==> src/rtl/ram_pkg.sv <==
// Shared types and helpers for the synchronous RAM block.
// State encoding, request op codes and a width helper.
package ram_pkg;

  typedef enum logic [0:0] {
    ST_CLEAR = 1'b0,
    ST_IDLE  = 1'b1
  } state_t;

  localparam logic OP_READ  = 1'b0;
  localparam logic OP_WRITE = 1'b1;

  // Address bits needed for n words, never less than one.
  function automatic int clog2(input int n);
    int r;
    r = 0;
    for (int v = n - 1; v > 0; v = v >> 1)
      r++;
    return (r < 1) ? 1 : r;
  endfunction

endpackage

==> src/rtl/ram_array.sv <==
// Raw storage: one clocked write port, one clocked read port.
// No reset; contents are defined by the clear sequencer above.
module ram_array #(
  parameter int WIDTH  = 8,
  parameter int DEPTH  = 8,
  parameter int ADDR_W = 3
) (
  input  logic              clk,
  input  logic              we,
  input  logic [ADDR_W-1:0] waddr,
  input  logic [WIDTH-1:0]  wdata,
  input  logic              re,
  input  logic [ADDR_W-1:0] raddr,
  output logic [WIDTH-1:0]  rdata
);

  logic [WIDTH-1:0] mem [DEPTH];

  always_ff @(posedge clk) begin
    if (we)
      mem[waddr] <= wdata;
    if (re)
      rdata <= mem[raddr];
  end

endmodule

==> src/rtl/ram_sync.sv <==
// Synchronous WIDTH x DEPTH RAM with request handshake,
// registered read port and an automatic clear sequencer.
module ram_sync
  import ram_pkg::*;
#(
  parameter int              WIDTH   = 8,
  parameter int              DEPTH   = 8,
  parameter logic [WIDTH-1:0] CLR_VAL = '0,
  localparam int             ADDR_W  = clog2(DEPTH)
) (
  input  logic              clk,
  input  logic              rst,
  input  logic [WIDTH-1:0]  inp,
  input  logic [ADDR_W-1:0] addr,
  input  logic              op,
  input  logic              sel,
  input  logic              clr,
  output logic              ready,
  output logic [WIDTH-1:0]  outp,
  output logic              outp_valid,
  output logic              err,
  output logic              busy
);

  localparam logic [ADDR_W:0]   DEPTH_L = (ADDR_W + 1)'(DEPTH);
  localparam logic [ADDR_W-1:0] LAST    = ADDR_W'(DEPTH - 1);

  state_t            state;
  logic [ADDR_W-1:0] cnt;
  logic              zero_q;
  logic [WIDTH-1:0]  rdata;

  logic              clearing;
  logic              accept;
  logic              in_range;
  logic              rd_req;
  logic              we;
  logic              re;
  logic [ADDR_W-1:0] waddr;
  logic [WIDTH-1:0]  wdata;

  assign clearing = (state == ST_CLEAR);
  assign accept   = sel & (state == ST_IDLE);
  assign in_range = {1'b0, addr} < DEPTH_L;
  assign rd_req   = accept & (op == OP_READ);

  // The sequencer owns the write port while clearing.
  assign we    = clearing
               | (accept & (op == OP_WRITE) & in_range);
  assign waddr = clearing ? cnt : addr;
  assign wdata = clearing ? CLR_VAL : inp;
  assign re    = rd_req & in_range;

  ram_array #(
    .WIDTH (WIDTH),
    .DEPTH (DEPTH),
    .ADDR_W(ADDR_W)
  ) u_array (
    .clk  (clk),
    .we   (we),
    .waddr(waddr),
    .wdata(wdata),
    .re   (re),
    .raddr(addr),
    .rdata(rdata)
  );

  always_ff @(posedge clk or posedge rst) begin
    if (rst) begin
      state      <= ST_CLEAR;
      cnt        <= '0;
      zero_q     <= 1'b1;
      outp_valid <= 1'b0;
      err        <= 1'b0;
    end else begin
      outp_valid <= rd_req;
      err        <= accept & ~in_range;
      if (rd_req)
        zero_q <= ~in_range;
      unique case (state)
        ST_CLEAR: begin
          if (cnt == LAST) begin
            state <= ST_IDLE;
            cnt   <= '0;
          end else begin
            cnt <= cnt + ADDR_W'(1);
          end
        end
        ST_IDLE: begin
          if (clr)
            state <= ST_CLEAR;
        end
      endcase
    end
  end

  // zero_q masks the unreset array output and forces out-of-range reads to 0.
  assign outp  = zero_q ? '0 : rdata;
  assign ready = (state == ST_IDLE);
  assign busy  = (state == ST_CLEAR);

endmodule

==> config.mk <==
export PLATFORM = ihp-sg13g2
export DESIGN_NAME = ram_sync
export DESIGN_NICKNAME = d
export VERILOG_FILES = /design/src/rtl/ram_pkg.sv /design/src/rtl/ram_array.sv /design/src/rtl/ram_sync.sv
export SDC_FILE = /design/constraint.sdc
export NUM_CORES = 1
export LEC_CHECK = 0
export ABC_CLOCK_PERIOD_IN_PS = 1900
export BUFFER_PORTS_ARGS = -buffer_cell sg13g2_buf_2
export CORE_MARGIN = 17
export CORE_UTILIZATION = 45
export CTS_BUF_LIST = sg13g2_buf_8
export CTS_CLUSTER_SIZE = 7
export DETAILED_ROUTE_END_ITERATION = 10
export GPL_ROUTABILITY_DRIVEN = 0
export PLACE_DENSITY = 0.66
export REMOVE_ABC_BUFFERS = 1
export SYNTH_ARGS = -nofsm -noshare
export SYNTH_HDL_FRONTEND = slang
export SYNTH_SLANG_ARGS = --single-unit
==> constraint.sdc <==
create_clock -name clk -period 1.9 [get_ports clk]
set_input_delay 0.19 -clock clk [delete_from_list [all_inputs] [get_ports clk]]
set_output_delay 0.19 -clock clk [all_outputs]
set_load 0.01 [all_outputs]
## Word-level counts from Yosys, hierarchy flattened

Memories as Yosys holds them, arrays and structs flattened. A register that Yosys moved wholly into a read port is not among the register bits.
Index checks and enable logic that the tools add are counted.

| storage, ports and cells | value |
|---|---|
| output and inout port bits | 12 |
| input bits | 16 |
| memories kept | 1 |
| register bits | 6 |
| logic and storage cells | 22 |
| RAM bits | 64 |

| cells by class | value |
|---|---|
| equality and inequality tests | 1 |
| add/sub/neg operators | 1 |
| bitwise gates (word level) | 6 |
| mux-type cells | 9 |

Memory list:

| memory | depth | bits a word | rd ports | clocked after Yosys merged registers in | write ports | RTL line | text |
|---|---|---|---|---|---|---|---|
| u_array.mem | 8 | 8 | 1 | 1 | 1 | ram_array.sv:17 | `logic [WIDTH-1:0] mem [DEPTH];` |

Operator list:

| kind | number |
|---|---|
| 2-to-1 mux 8 bit | 2 |
| 2-to-1 mux 3 bit | 2 |
| 2-to-1 mux 1 bit | 4 |
| adder 3 x 1 -> 3 bit (second input constant) | 1 |
| AND 1 bit | 3 |
| == test 3 bit (second input constant) | 1 |
| inverter 1 bit | 2 |
| case mux 1 bit (2 select lines) | 1 |
| bitwise OR 1 bit | 1 |

## Logic depth before layout (Yosys ltp)

Gate-level depths: netlist (run 1).

| depth | value |
|---|---|
| word-level depth | 5 |
| gate-level depth with buffers | 5 |
| gate-level depth less buffers | 4 |

## Modules after synthesis

A second synthesis (run 1) with hierarchy kept.

| second synthesis, totals | value |
|---|---|
| cell total of the unflattened synthesis | 254 |
| area, all modules | 6,827.6 µm² |

Modules (own cells, without submodules):

| module | cells an instance | sequential area each (µm²) | instances | area each (µm²) |
|---|---|---|---|---|
| ram_array | 209 | 3,527.2 | 1 | 6,123.6 |
| ram_sync | 45 | 293.9 | 1 | 704.0 |

## Worst setup path before layout (run 1)

OpenSTA, ideal clock, no wires.

| timing | value |
|---|---|
| path type | input to register |
| start | in addr[2] |
| end | reg u_array.rdata[0], read port of u_array.mem |
| slack | 0.917 ns |
| stages | 5 |
| arrival time | 0.861 ns |
| path through | buf_4 buf_4 mux2_1 mux4_1 mux2_1 |

RTL lines:

| item | RTL line | text |
|---|---|---|
| start, declared | ram_sync.sv:14 | `input logic [ADDR_W-1:0] addr,` |
| end, declared | ram_array.sv:14 | `output logic [WIDTH-1:0] rdata` |

## Final worst setup path (run 1)

| timing | value |
|---|---|
| start | reg state, in the netlist ready |
| end | mem u_array.mem[2][0] |

| on the way | value |
|---|---|
| longest elaborated chain between the ends | 5 |

RTL lines:

| item | RTL line | text |
|---|---|---|
| start, declared | ram_sync.sv:28 | `state_t state;` |
| start signal, assigned | ram_sync.sv:70 | `state <= ST_CLEAR;` |
| start signal, assigned | ram_sync.sv:83 | `state <= ST_IDLE;` |
| start signal, assigned | ram_sync.sv:91 | `state <= ST_CLEAR;` |
| AND 1 bit | ram_sync.sv:43 | `assign accept = sel & (state == ST_IDLE);` |
| AND 1 bit | ram_sync.sv:49 | `\| (accept & (op == OP_WRITE) & in_range);` |
| bitwise OR 1 bit | ram_sync.sv:49 |  |
| 2-to-1 mux 1 bit | ram_array.sv:20 | `if (we)` |
| 2-to-1 mux 1 bit (not written as such) | ram_array.sv:21 | `mem[waddr] <= wdata;` |
| end, declared | ram_array.sv:17 |  |

Several ways; a longest one is shown, not always the timed one.

==> run summary, run 1 <==
run status: complete, but fails checks
failing checks: max-fanout violations
hold crit path type: in -> reg
post-synth top area share: 0.5648
final setup vio count: 0
Die Wd: 156.6 microns
Sequential Power Share: 0.575
Worst Path Max Fanout: 8
CTS tree: built
combinational group share of total power: 0.232
Max Cap Viol: 0
Mapped Cells: 263
DRT iter0 DRCs: 89
# Taps: 0
Final TNS setup: 0 ns
data arrival time of the worst path: 1.38 ns
antenna violations before repair: 0
HPWL after DPL: 7511 microns
RSZ-0062 raised after global routing: no
crit start category: flip-flop
cells resized by post-CTS repair: 0
first-pass GRT wire length: 16360 microns
DR pass1 iterations: 4
P&R area growth vs syn: 15.71%
grt ovf: 0
Setup Buffers After CTS: 0
clock sink count: 78
Slew Limit Fails: 0
largest net degree at the start of global routing: 17
Core Area: 14290 sq um
Top FF cell, synth: dfrbpq_1
Worst-Skew Late Latency: 0.22 ns
Initial Util: 0.4736
Crit. End Element: flip-flop
Final Cycle Share: 0.6685
final hold vios: 0
CTS buffer count: 17
Peak supply drop: 11.17 mV
DIE AREA: 24530 sq um
pwr dens: 705.5 nW/um^2
# diodes: 0
Final Util: 0.5480
max-fanout violation count: 1
Longest Clk Path Bufs: 2
share of layout cells above drive strength 1: 0.1493
Synth area leaders: dfrbpq_1 56%, mux2_1 28%, mux4_1 4.5%
row count: 31
nets: 391
Final ANT Viol Nets: 0
vias in the first global route: 2451
internal power: 4.401 mW
post-route DRC violation count: 0
area leader, netlist: dfrbpq_1
synthesized area per cell: 25.73 sq um
switching power: 1.122 mW
mapped cell area: 6766 sq um
Max-Slew Margin vs Limit: 0.8840
Top Ports: 28
Synth cell types: 27
clk root buf: buf_8
CP Class: reg -> reg
hold_buf cts: 0
Layout Cells excl Fill: 375
Die H: 156.6 microns
routed vias/inst: 5.581
synthesis-stage register bit count: 78
clock power share: 0.193
routed wire length: 10440 microns
clk_skew: 0.003080 ns
IO buf count: 26
clock slew at reported path FFs: 0.03 ns
Routed WL per cell: 27.83 microns
post-placement cell count: 356
sequential share of the synthesized area: 0.5648
leak pwr: 450.9 nW
Net Sw Frac: 0.2031
H-tree Lvls: 4
Critical Path RT: 2.00 ns
worst slew pin tran: 0.2909 ns
all-layer global routing usage: 0.06165
Ys Warns: 1
minimum clock period: 1.270 ns
DR vias: 2093
Fmax: 0.7873 GHz
## power groups by stage
stage | clock network [mW] | registers [mW] | logic [mW]
global route | 1.15 | 3.23 | 1.41
finish | 1.06 | 3.18 | 1.28
detailed placement | 0 | 3.20 | 1.30
global placement | 0 | 3.20 | 1.27
floorplan | 0 | 3.15 | 0.977
CTS | 1.08 | 3.18 | 1.31
## final timing paths
check,to,cells past startpoint,slack (ns),startpoint
worst max-delay path,u_array.mem[2][0]$_DFFE_PP_,6,0.63,ready$_DFF_PP0_
worst min-delay path,ready$_DFF_PP0_,3,0.16,clr
worst max register to register,u_array.mem[2][0]$_DFFE_PP_,6,0.63,ready$_DFF_PP0_
worst min register to register,cnt[0]$_DFFE_PP0N_,1,0.28,cnt[0]$_DFFE_PP0N_
max in group asynchronous,zero_q$_DFFE_PP1P_,2,1.58,rst
min in group asynchronous,outp_valid$_DFF_PP0_,2,0.30,rst
## layout make-up
class                           count  area (sq um)
Inverter                            4         21.77
Sequential cell                    78          3821
Multi-Input combinational cell    161          2693
Tie cell                           73         529.8
Timing Repair Buffer               40         352.0
Clock buffer                       17         401.0
Fill cell                         748          6457
Clock inverter                      2         10.89
## cells by family after synthesis
family          Yosys count  share of synthesized area
mux                     112                     0.3239
flops                    78                     0.5648
compound gates            6                   0.009386
xor+xnor                  3                   0.006436
buf+inv                  22                    0.03513
other cells               2                   0.002145
simple gates             40                    0.05819
## routing by layer
layer	up-vias	routed length [microns]	global-route usage
Metal1	1156	-	-
Metal2	927	5625	0.1500
Metal3	10	4735	0.1015
Metal4	0	75	0
Metal5	-	0	0
## layout by cell type (no fill, tap or decap)
cell,count
a21oi_2,1
buf_2,26
buf_1,12
inv_1,6
nand3_1,1
nand2b_1,2
tiehi,72
nand2_1,1
mux4_1,8
dfrbpq_1,78
xor2_1,1
o21ai_1,4
tielo,1
nand3b_1,3
or2_1,2
nand2_2,8
nor3_1,2
nor2b_2,1
buf_4,2
xnor2_1,2
nand4_1,1
nand2b_2,1
a21o_1,1
nor2_1,2
and2_1,16
mux2_1,104
buf_8,17
## sequential cells by signal (all words and copies together), names as in the netlist
name           cells
ready              1
cnt                3
u_array.mem       64
zero_q             1
outp_valid         1
u_array.rdata      8
## cells in the mapped netlist, types with 3 or more instances
cell type,count
nand2_2,8
buf_4,6
o21ai_1,4
inv_1,4
mux2_1,104
buf_1,9
nand3b_1,3
dfrbpq_1,78
and2_1,16
mux4_1,8
## stage by stage
step	power, mW	cell area [sq um]	worst slack (ns)	hold slack [ns]
final	5.523	7829	0.6299	0.1586
after global routing	5.789	7829	0.5021	0.1649
after CTS	5.575	7829	0.6246	0.1519
after detailed placement	4.501	7417	0.5485	0.2795
after global placement	4.476	7417	0.5914	0.2746
after floorplan	4.129	7065	0.5206	0.2603
## critical path: stages, from the launching register on
cell      delay, ns
dfrbpq_1       0.20
buf_1          0.14
buf_1          0.13
nand3b_1       0.10
o21ai_1        0.10
nand2_2        0.29
mux2_1         0.19
No activity file was read; power rests on OpenSTA's default activity.
==> run 2, diff against run 1 <==
--- a/config.mk
+++ b/config.mk
@@ -5,7 +5,7 @@
 export SDC_FILE = /design/constraint.sdc
 export NUM_CORES = 1
 export LEC_CHECK = 0
-export ABC_CLOCK_PERIOD_IN_PS = 1900
+export ABC_CLOCK_PERIOD_IN_PS = 1250
 export BUFFER_PORTS_ARGS = -buffer_cell sg13g2_buf_2
 export CORE_MARGIN = 17
 export CORE_UTILIZATION = 45
==> constraint.sdc (replaced) <==
create_clock -name clk -period 1.25 [get_ports clk]
set_input_delay 0.125 -clock clk [delete_from_list [all_inputs] [get_ports clk]]
set_output_delay 0.125 -clock clk [all_outputs]
set_load 0.01 [all_outputs]
==> run 2 against run 1 <==
The run still ends with max-fanout violations unresolved. Final cell count grew 2.9%. Register-to-register slack lost 0.51 ns. Sequential share of layout area down 0.66 points. Count of clock-buffer cells in the layout did not move. Global-route usage is essentially flat. Total power grew 53%. Wire length hardly changed. Combinational power is 55% higher. Final area rose by 1.4%. Clock skew grew 0.0012 ns. Sequential cell count stayed put. Largest power group unchanged.
==> run summary, run 2 (synthesis results as in run 1) <==
P&R area growth vs syn: 17.30%
Crit path depth: 6
slowest CP cell: dfrbpq_1
Core Area: 14290 sq um
commonest non-fill, non-tap cells in the layout: 104 x mux2_1, 78 x dfrbpq_1, 72 x tiehi
final setup vio count: 0
Critical Path RT: 1.35 ns
DR pass1 iterations: 3
grt ovf: 0
reg2reg start: ready$_DFF_PP0_
H-tree Lvls: 4
Layout Cells excl Fill: 386
DR vias: 2127
max reg flops: 64
CP Class: reg -> reg
minimum clock period: 1.128 ns
first-pass GRT wire length: 16360 microns
biggest regs: u_array.mem (64), u_array.rdata (8), cnt (3)
failing checks: max-fanout violations
worst slew pin tran: 0.2577 ns
Max Cap Viol: 0
# diodes: 0
nets: 402
Worst path max stage delay: 0.19 ns
antenna violations before repair: 0
clock power share: 0.194
clock slew at reported path FFs: 0.03 ns
Fin Hold WS: 0.1021 ns
Metal4 Wirelength: 3 microns
Peak supply drop: 32.26 mV
IO buf count: 26
post-route DRC violation count: 0
Setup crit start: ready$_DFF_PP0_
DIE AREA: 24530 sq um
Die Wd: 156.6 microns
combinational group share of total power: 0.236
Setup WS post-layout: 0.1224 ns
row count: 31
HPWL after DPL: 7717 microns
delay-heaviest family, CP: buffers and inverters
leak pwr: 443.1 nW
reg2reg setup slack: 0.12 ns
Top Ports: 28
Worst-Skew Late Latency: 0.22 ns
Slew Limit Fails: 0
Initial Util: 0.4736
hold crit path type: in -> reg
Net Sw Frac: 0.2041
Design Power: 8.461 mW
switching power: 1.727 mW
share of layout cells above drive strength 1: 0.1632
Crit. End Element: flip-flop
Largest Register: u_array.mem
Setup Buffers After CTS: 0
clk_skew: 0.004232 ns
Routed WL per cell: 27.03 microns
Routed Metal2 length: 5548 microns
vias in the first global route: 2411
internal power: 6.733 mW
max-fanout violation count: 1
post-placement cell count: 367
routed wire length: 10430 microns
reg2reg path depth: 6
CTS tree: built
Fmax: 0.8868 GHz
Worst Setup EP: u_array.mem[3][2]$_DFFE_PP_
final hold vios: 0
Longest Clk Path Bufs: 2
Die H: 156.6 microns
largest net degree at the start of global routing: 17
Max-Slew Margin vs Limit: 0.8972
Worst Path Max Fanout: 8
clock sink count: 78
commonest non-fill, non-tap cell in the layout: mux2_1
RSZ-0062 raised after global routing: no
area post-placement: 7524 sq um
data arrival time of the worst path: 1.23 ns
pwr dens: 1066 nW/um^2
cells resized by post-CTS repair: 0
Final Cycle Share: 0.9021
crit-path cells: buf_1 > or2_1 > o21ai_1 > nand2_2 > buf_2 > mux2_1
Final ANT Viol Nets: 0
pre-CTS setup slack: 0.1190 ns
buffer and inverter count on the worst path: 2
Sequential Power Share: 0.571
all-layer global routing usage: 0.06194
CTS buffer count: 17
hold_buf cts: 0
run status: complete, but fails checks
routed wl Metal3: 4882 microns
post-route cell area: 7936 sq um
routed vias/inst: 5.510
clk root buf: buf_8
# Taps: 0
crit start category: flip-flop
DRT iter0 DRCs: 42
FF-to-FF End: u_array.mem[3][2]$_DFFE_PP_
==> run 2: cell types whose count changed in the layout (fill, tap and decap cells not counted) <==
| cell | delta |
|---|---|
| buf_1 | +4 |
| buf_2 | +6 |
| buf_8 | +1 |
==> run 2: power groups by stage <==
stage	clock [mW]	combinational (mW)	sequential, mW
after floorplan	0	1.49	4.79
after global placement	0	2.01	4.86
after detailed placement	0	2.01	4.87
after CTS	1.67	2.03	4.84
after global routing	1.75	2.19	4.90
final	1.64	1.99	4.83
==> run 2: worst min-delay path by stage <==
| stage | from | endpoint | slack, ns | cells past startpoint |
|---|---|---|---|---|
| 3_3_place_gp | cnt[0]$_DFFE_PP0N_ | cnt[0]$_DFFE_PP0N_ | 0.27 | 1 |
| 3_5_place_dp | cnt[0]$_DFFE_PP0N_ | cnt[0]$_DFFE_PP0N_ | 0.27 | 1 |
| 2_1_floorplan | clr | ready$_DFF_PP0_ | 0.25 | 2 |
| 4_1_cts | clr | ready$_DFF_PP0_ | 0.09 | 3 |
| 5_1_grt | clr | ready$_DFF_PP0_ | 0.11 | 3 |
| 6_report | clr | ready$_DFF_PP0_ | 0.10 | 3 |
==> run 2: tightest hold or removal path, stage by stage <==
cell	delay [ns]
buf_2	0.05
nand2b_1	0.07
o21ai_1	0.04
==> run 2: layout make-up <==
cell class | count | area (sq um)
clock buffer | 17 | 401.0
clock inverter | 2 | 10.89
fill | 746 | 6350
inverter | 4 | 21.77
multi-input combinational | 161 | 2693
sequential | 78 | 3821
tie | 73 | 529.8
timing repair buffer | 51 | 459.0
==> run 2: through the flow <==
stage	util	setup TNS (ns)
global placement	0.5267	0
floorplan	-	-1.105
CTS	0.5555	0
detailed placement	0.5267	0
finish	0.5555	0
global route	0.5555	0
==> run 2: routing by layer <==
metal	GRT usage	share of wire
Metal2	0.1441	0.53
Metal3	0.1072	0.47
Metal4	0	0.00029
Metal5	0	0
==> run 3, diff against run 2 <==
--- a/config.mk
+++ b/config.mk
@@ -13,8 +13,6 @@
 export CTS_CLUSTER_SIZE = 7
 export DETAILED_ROUTE_END_ITERATION = 10
 export GPL_ROUTABILITY_DRIVEN = 0
-export PLACE_DENSITY = 0.66
-export REMOVE_ABC_BUFFERS = 1
 export SYNTH_ARGS = -nofsm -noshare
 export SYNTH_HDL_FRONTEND = slang
 export SYNTH_SLANG_ARGS = --single-unit
==> run 3 against run 2 <==
The flow still finishes with violations (max-fanout violations). Clock skew grew 0.0033 ns. Final area is 0.32% higher. Count of clock-buffer cells in the layout did not move. Maximum frequency increased by 1.0%. Wire length is 0.38% higher. Critical path depth unchanged. Combinational power is 2% higher. Critical path type unchanged. First-iteration DRC count rose by 64%. Global-route usage hardly changed.
==> run summary, run 3 (synthesis results as in run 1) <==
run status: complete, but fails checks
failing checks: max-fanout violations
internal power: 6.775 mW
largest net degree at the start of global routing: 17
routed vias/inst: 5.487
Max-Slew Margin vs Limit: 0.8951
share of layout cells above drive strength 1: 0.1736
DRT iter0 DRCs: 69
Setup WS post-layout: 0.1337 ns
vias in the first global route: 2357
Top Ports: 28
worst slew pin tran: 0.2631 ns
first-pass GRT wire length: 16290 microns
DR pass1 iterations: 4
data arrival time of the worst path: 1.22 ns
switching power: 1.745 mW
Initial Util: 0.4736
pre-CTS setup slack: 0.08446 ns
Routed WL per cell: 27.13 microns
max reg flops: 64
clock slew at reported path FFs: 0.03 ns
Max Cap Viol: 0
RSZ-0062 raised after global routing: no
Worst-Skew Late Latency: 0.23 ns
hold depth: 3
Slew Limit Fails: 0
commonest non-fill, non-tap cells in the layout: 104 x mux2_1, 78 x dfrbpq_1, 72 x tiehi
DIE AREA: 24530 sq um
commonest non-fill, non-tap cell in the layout: mux2_1
antenna violations before repair: 0
hold crit path type: in -> reg
max-fanout violation count: 1
nets: 402
Final Cycle Share: 0.8930
Net Sw Frac: 0.2048
Routed Metal2 length: 5337 microns
Die Wd: 156.6 microns
clk_skew: 0.007574 ns
Final TNS setup: 0 ns
final setup vio count: 0
reg2reg setup slack: 0.13 ns
FF-to-FF End: u_array.mem[7][6]$_DFFE_PP_
clock power share: 0.193
IO buf count: 26
grt ovf: 0
# Taps: 0
Core Area: 14290 sq um
combinational group share of total power: 0.239
hold_sp: clr
H-tree Lvls: 4
clk root buf: buf_8
Die H: 156.6 microns
post-route DRC violation count: 0
Top Metal Used: Metal4
reg2reg start: ready$_DFF_PP0_
HPWL after DPL: 7816 microns
final hold vios: 0
leak pwr: 447.6 nW
routed wl Metal3: 5100 microns
CTS buffer count: 17
Sequential Power Share: 0.568
hold_buf cts: 0
Critical Path RT: 1.35 ns
Largest Register: u_array.mem
routed wire length: 10470 microns
worst hold path endpoint: ready$_DFF_PP0_
minimum clock period: 1.116 ns
Longest Clk Path Bufs: 2
post-placement cell count: 365
# diodes: 0
Fmax: 0.8958 GHz
Final ANT Viol Nets: 0
all-layer global routing usage: 0.06145
clock sink count: 78
CTS tree: built
Layout Cells excl Fill: 386
P&R area growth vs syn: 17.67%
Peak supply drop: 14.25 mV
pwr dens: 1070 nW/um^2
biggest regs: u_array.mem (64), u_array.rdata (8), cnt (3)
Fillers: 735
Worst Path Max Fanout: 8
crit start category: flip-flop
DR vias: 2118
Metal4 Wirelength: 36 microns
row count: 31
Crit. End Element: flip-flop
CP Class: reg -> reg
reg2reg path depth: 6
[run 3: changes by cell type in the layout (fill, tap and decap cells not counted)]
cell   delta
buf_1     -4
buf_8     +2
buf_4     -2
buf_2     +4
[run 3: worst max-delay path, cell delays in order (launching register included)]
cell      delay, ns
dfrbpq_1       0.25
buf_2          0.15
nand3_1        0.09
o21ai_1        0.10
nand2_2        0.15
buf_8          0.12
mux2_1         0.13
[run 3: final cells by class]
class | count | area [sq um] | area share
clock buffers | 17 | 401.0 | 0.05036
inverters | 4 | 21.77 | 0.002735
tie cells | 73 | 529.8 | 0.06655
clock inverters | 2 | 10.89 | 0.001367
repair buffers | 51 | 484.4 | 0.06085
flip-flops and latches | 78 | 3821 | 0.4799
multi-input cells | 161 | 2693 | 0.3382
[run 3: routing by layer]
metal	GRT usage	vias to the layer above
Metal2	0.1437	930
Metal3	0.1057	13
Metal1	-	1175
Metal4	0	0
Metal5	0	-
[run 3: power by group through the flow]
stage	logic, mW	clock network [mW]	registers [mW]
finish	2.03	1.65	4.84
global route	2.21	1.78	4.91
CTS	2.03	1.69	4.85
detailed placement	2.02	0	4.88
global placement	2.00	0	4.87
floorplan	1.57	0	4.77
[run 3: through the flow]
| step | area (sq um) | hold WS [ns] | total power, mW | utilization |
|---|---|---|---|---|
| CTS | 7929 | 0.09900 | 8.563 | 0.5550 |
| finish | 7962 | 0.1141 | 8.520 | 0.5573 |
| floorplan | 7281 | 0.2496 | 6.340 | - |
| detailed placement | 7517 | 0.2815 | 6.896 | 0.5262 |
| global placement | 7517 | 0.2795 | 6.874 | 0.5262 |
| global route | 7962 | 0.09732 | 8.904 | 0.5573 |
[run 3: worst max path at each step]
stage | to | from | depth (start not counted) | slack, ns
after global routing | u_array.mem[7][6]$_DFFE_PP_ | ready$_DFF_PP0_ | 6 | 0.004
after CTS | u_array.mem[6][5]$_DFFE_PP_ | ready$_DFF_PP0_ | 5 | 0.07
after floorplan | u_array.mem[4][0]$_DFFE_PP_ | ready$_DFF_PP0_ | 5 | 0.27
after global placement | u_array.rdata[3]$_DFFE_PP_ | addr[2] | 6 | 0.12
after detailed placement | u_array.mem[6][2]$_DFFE_PP_ | ready$_DFF_PP0_ | 5 | 0.08
final | u_array.mem[7][6]$_DFFE_PP_ | ready$_DFF_PP0_ | 6 | 0.13
[run 3: repair_timing]
action                     CTS  global route
gates resized for setup      0             1
setup endpoints to repair    0            16
setup buffers                0             2
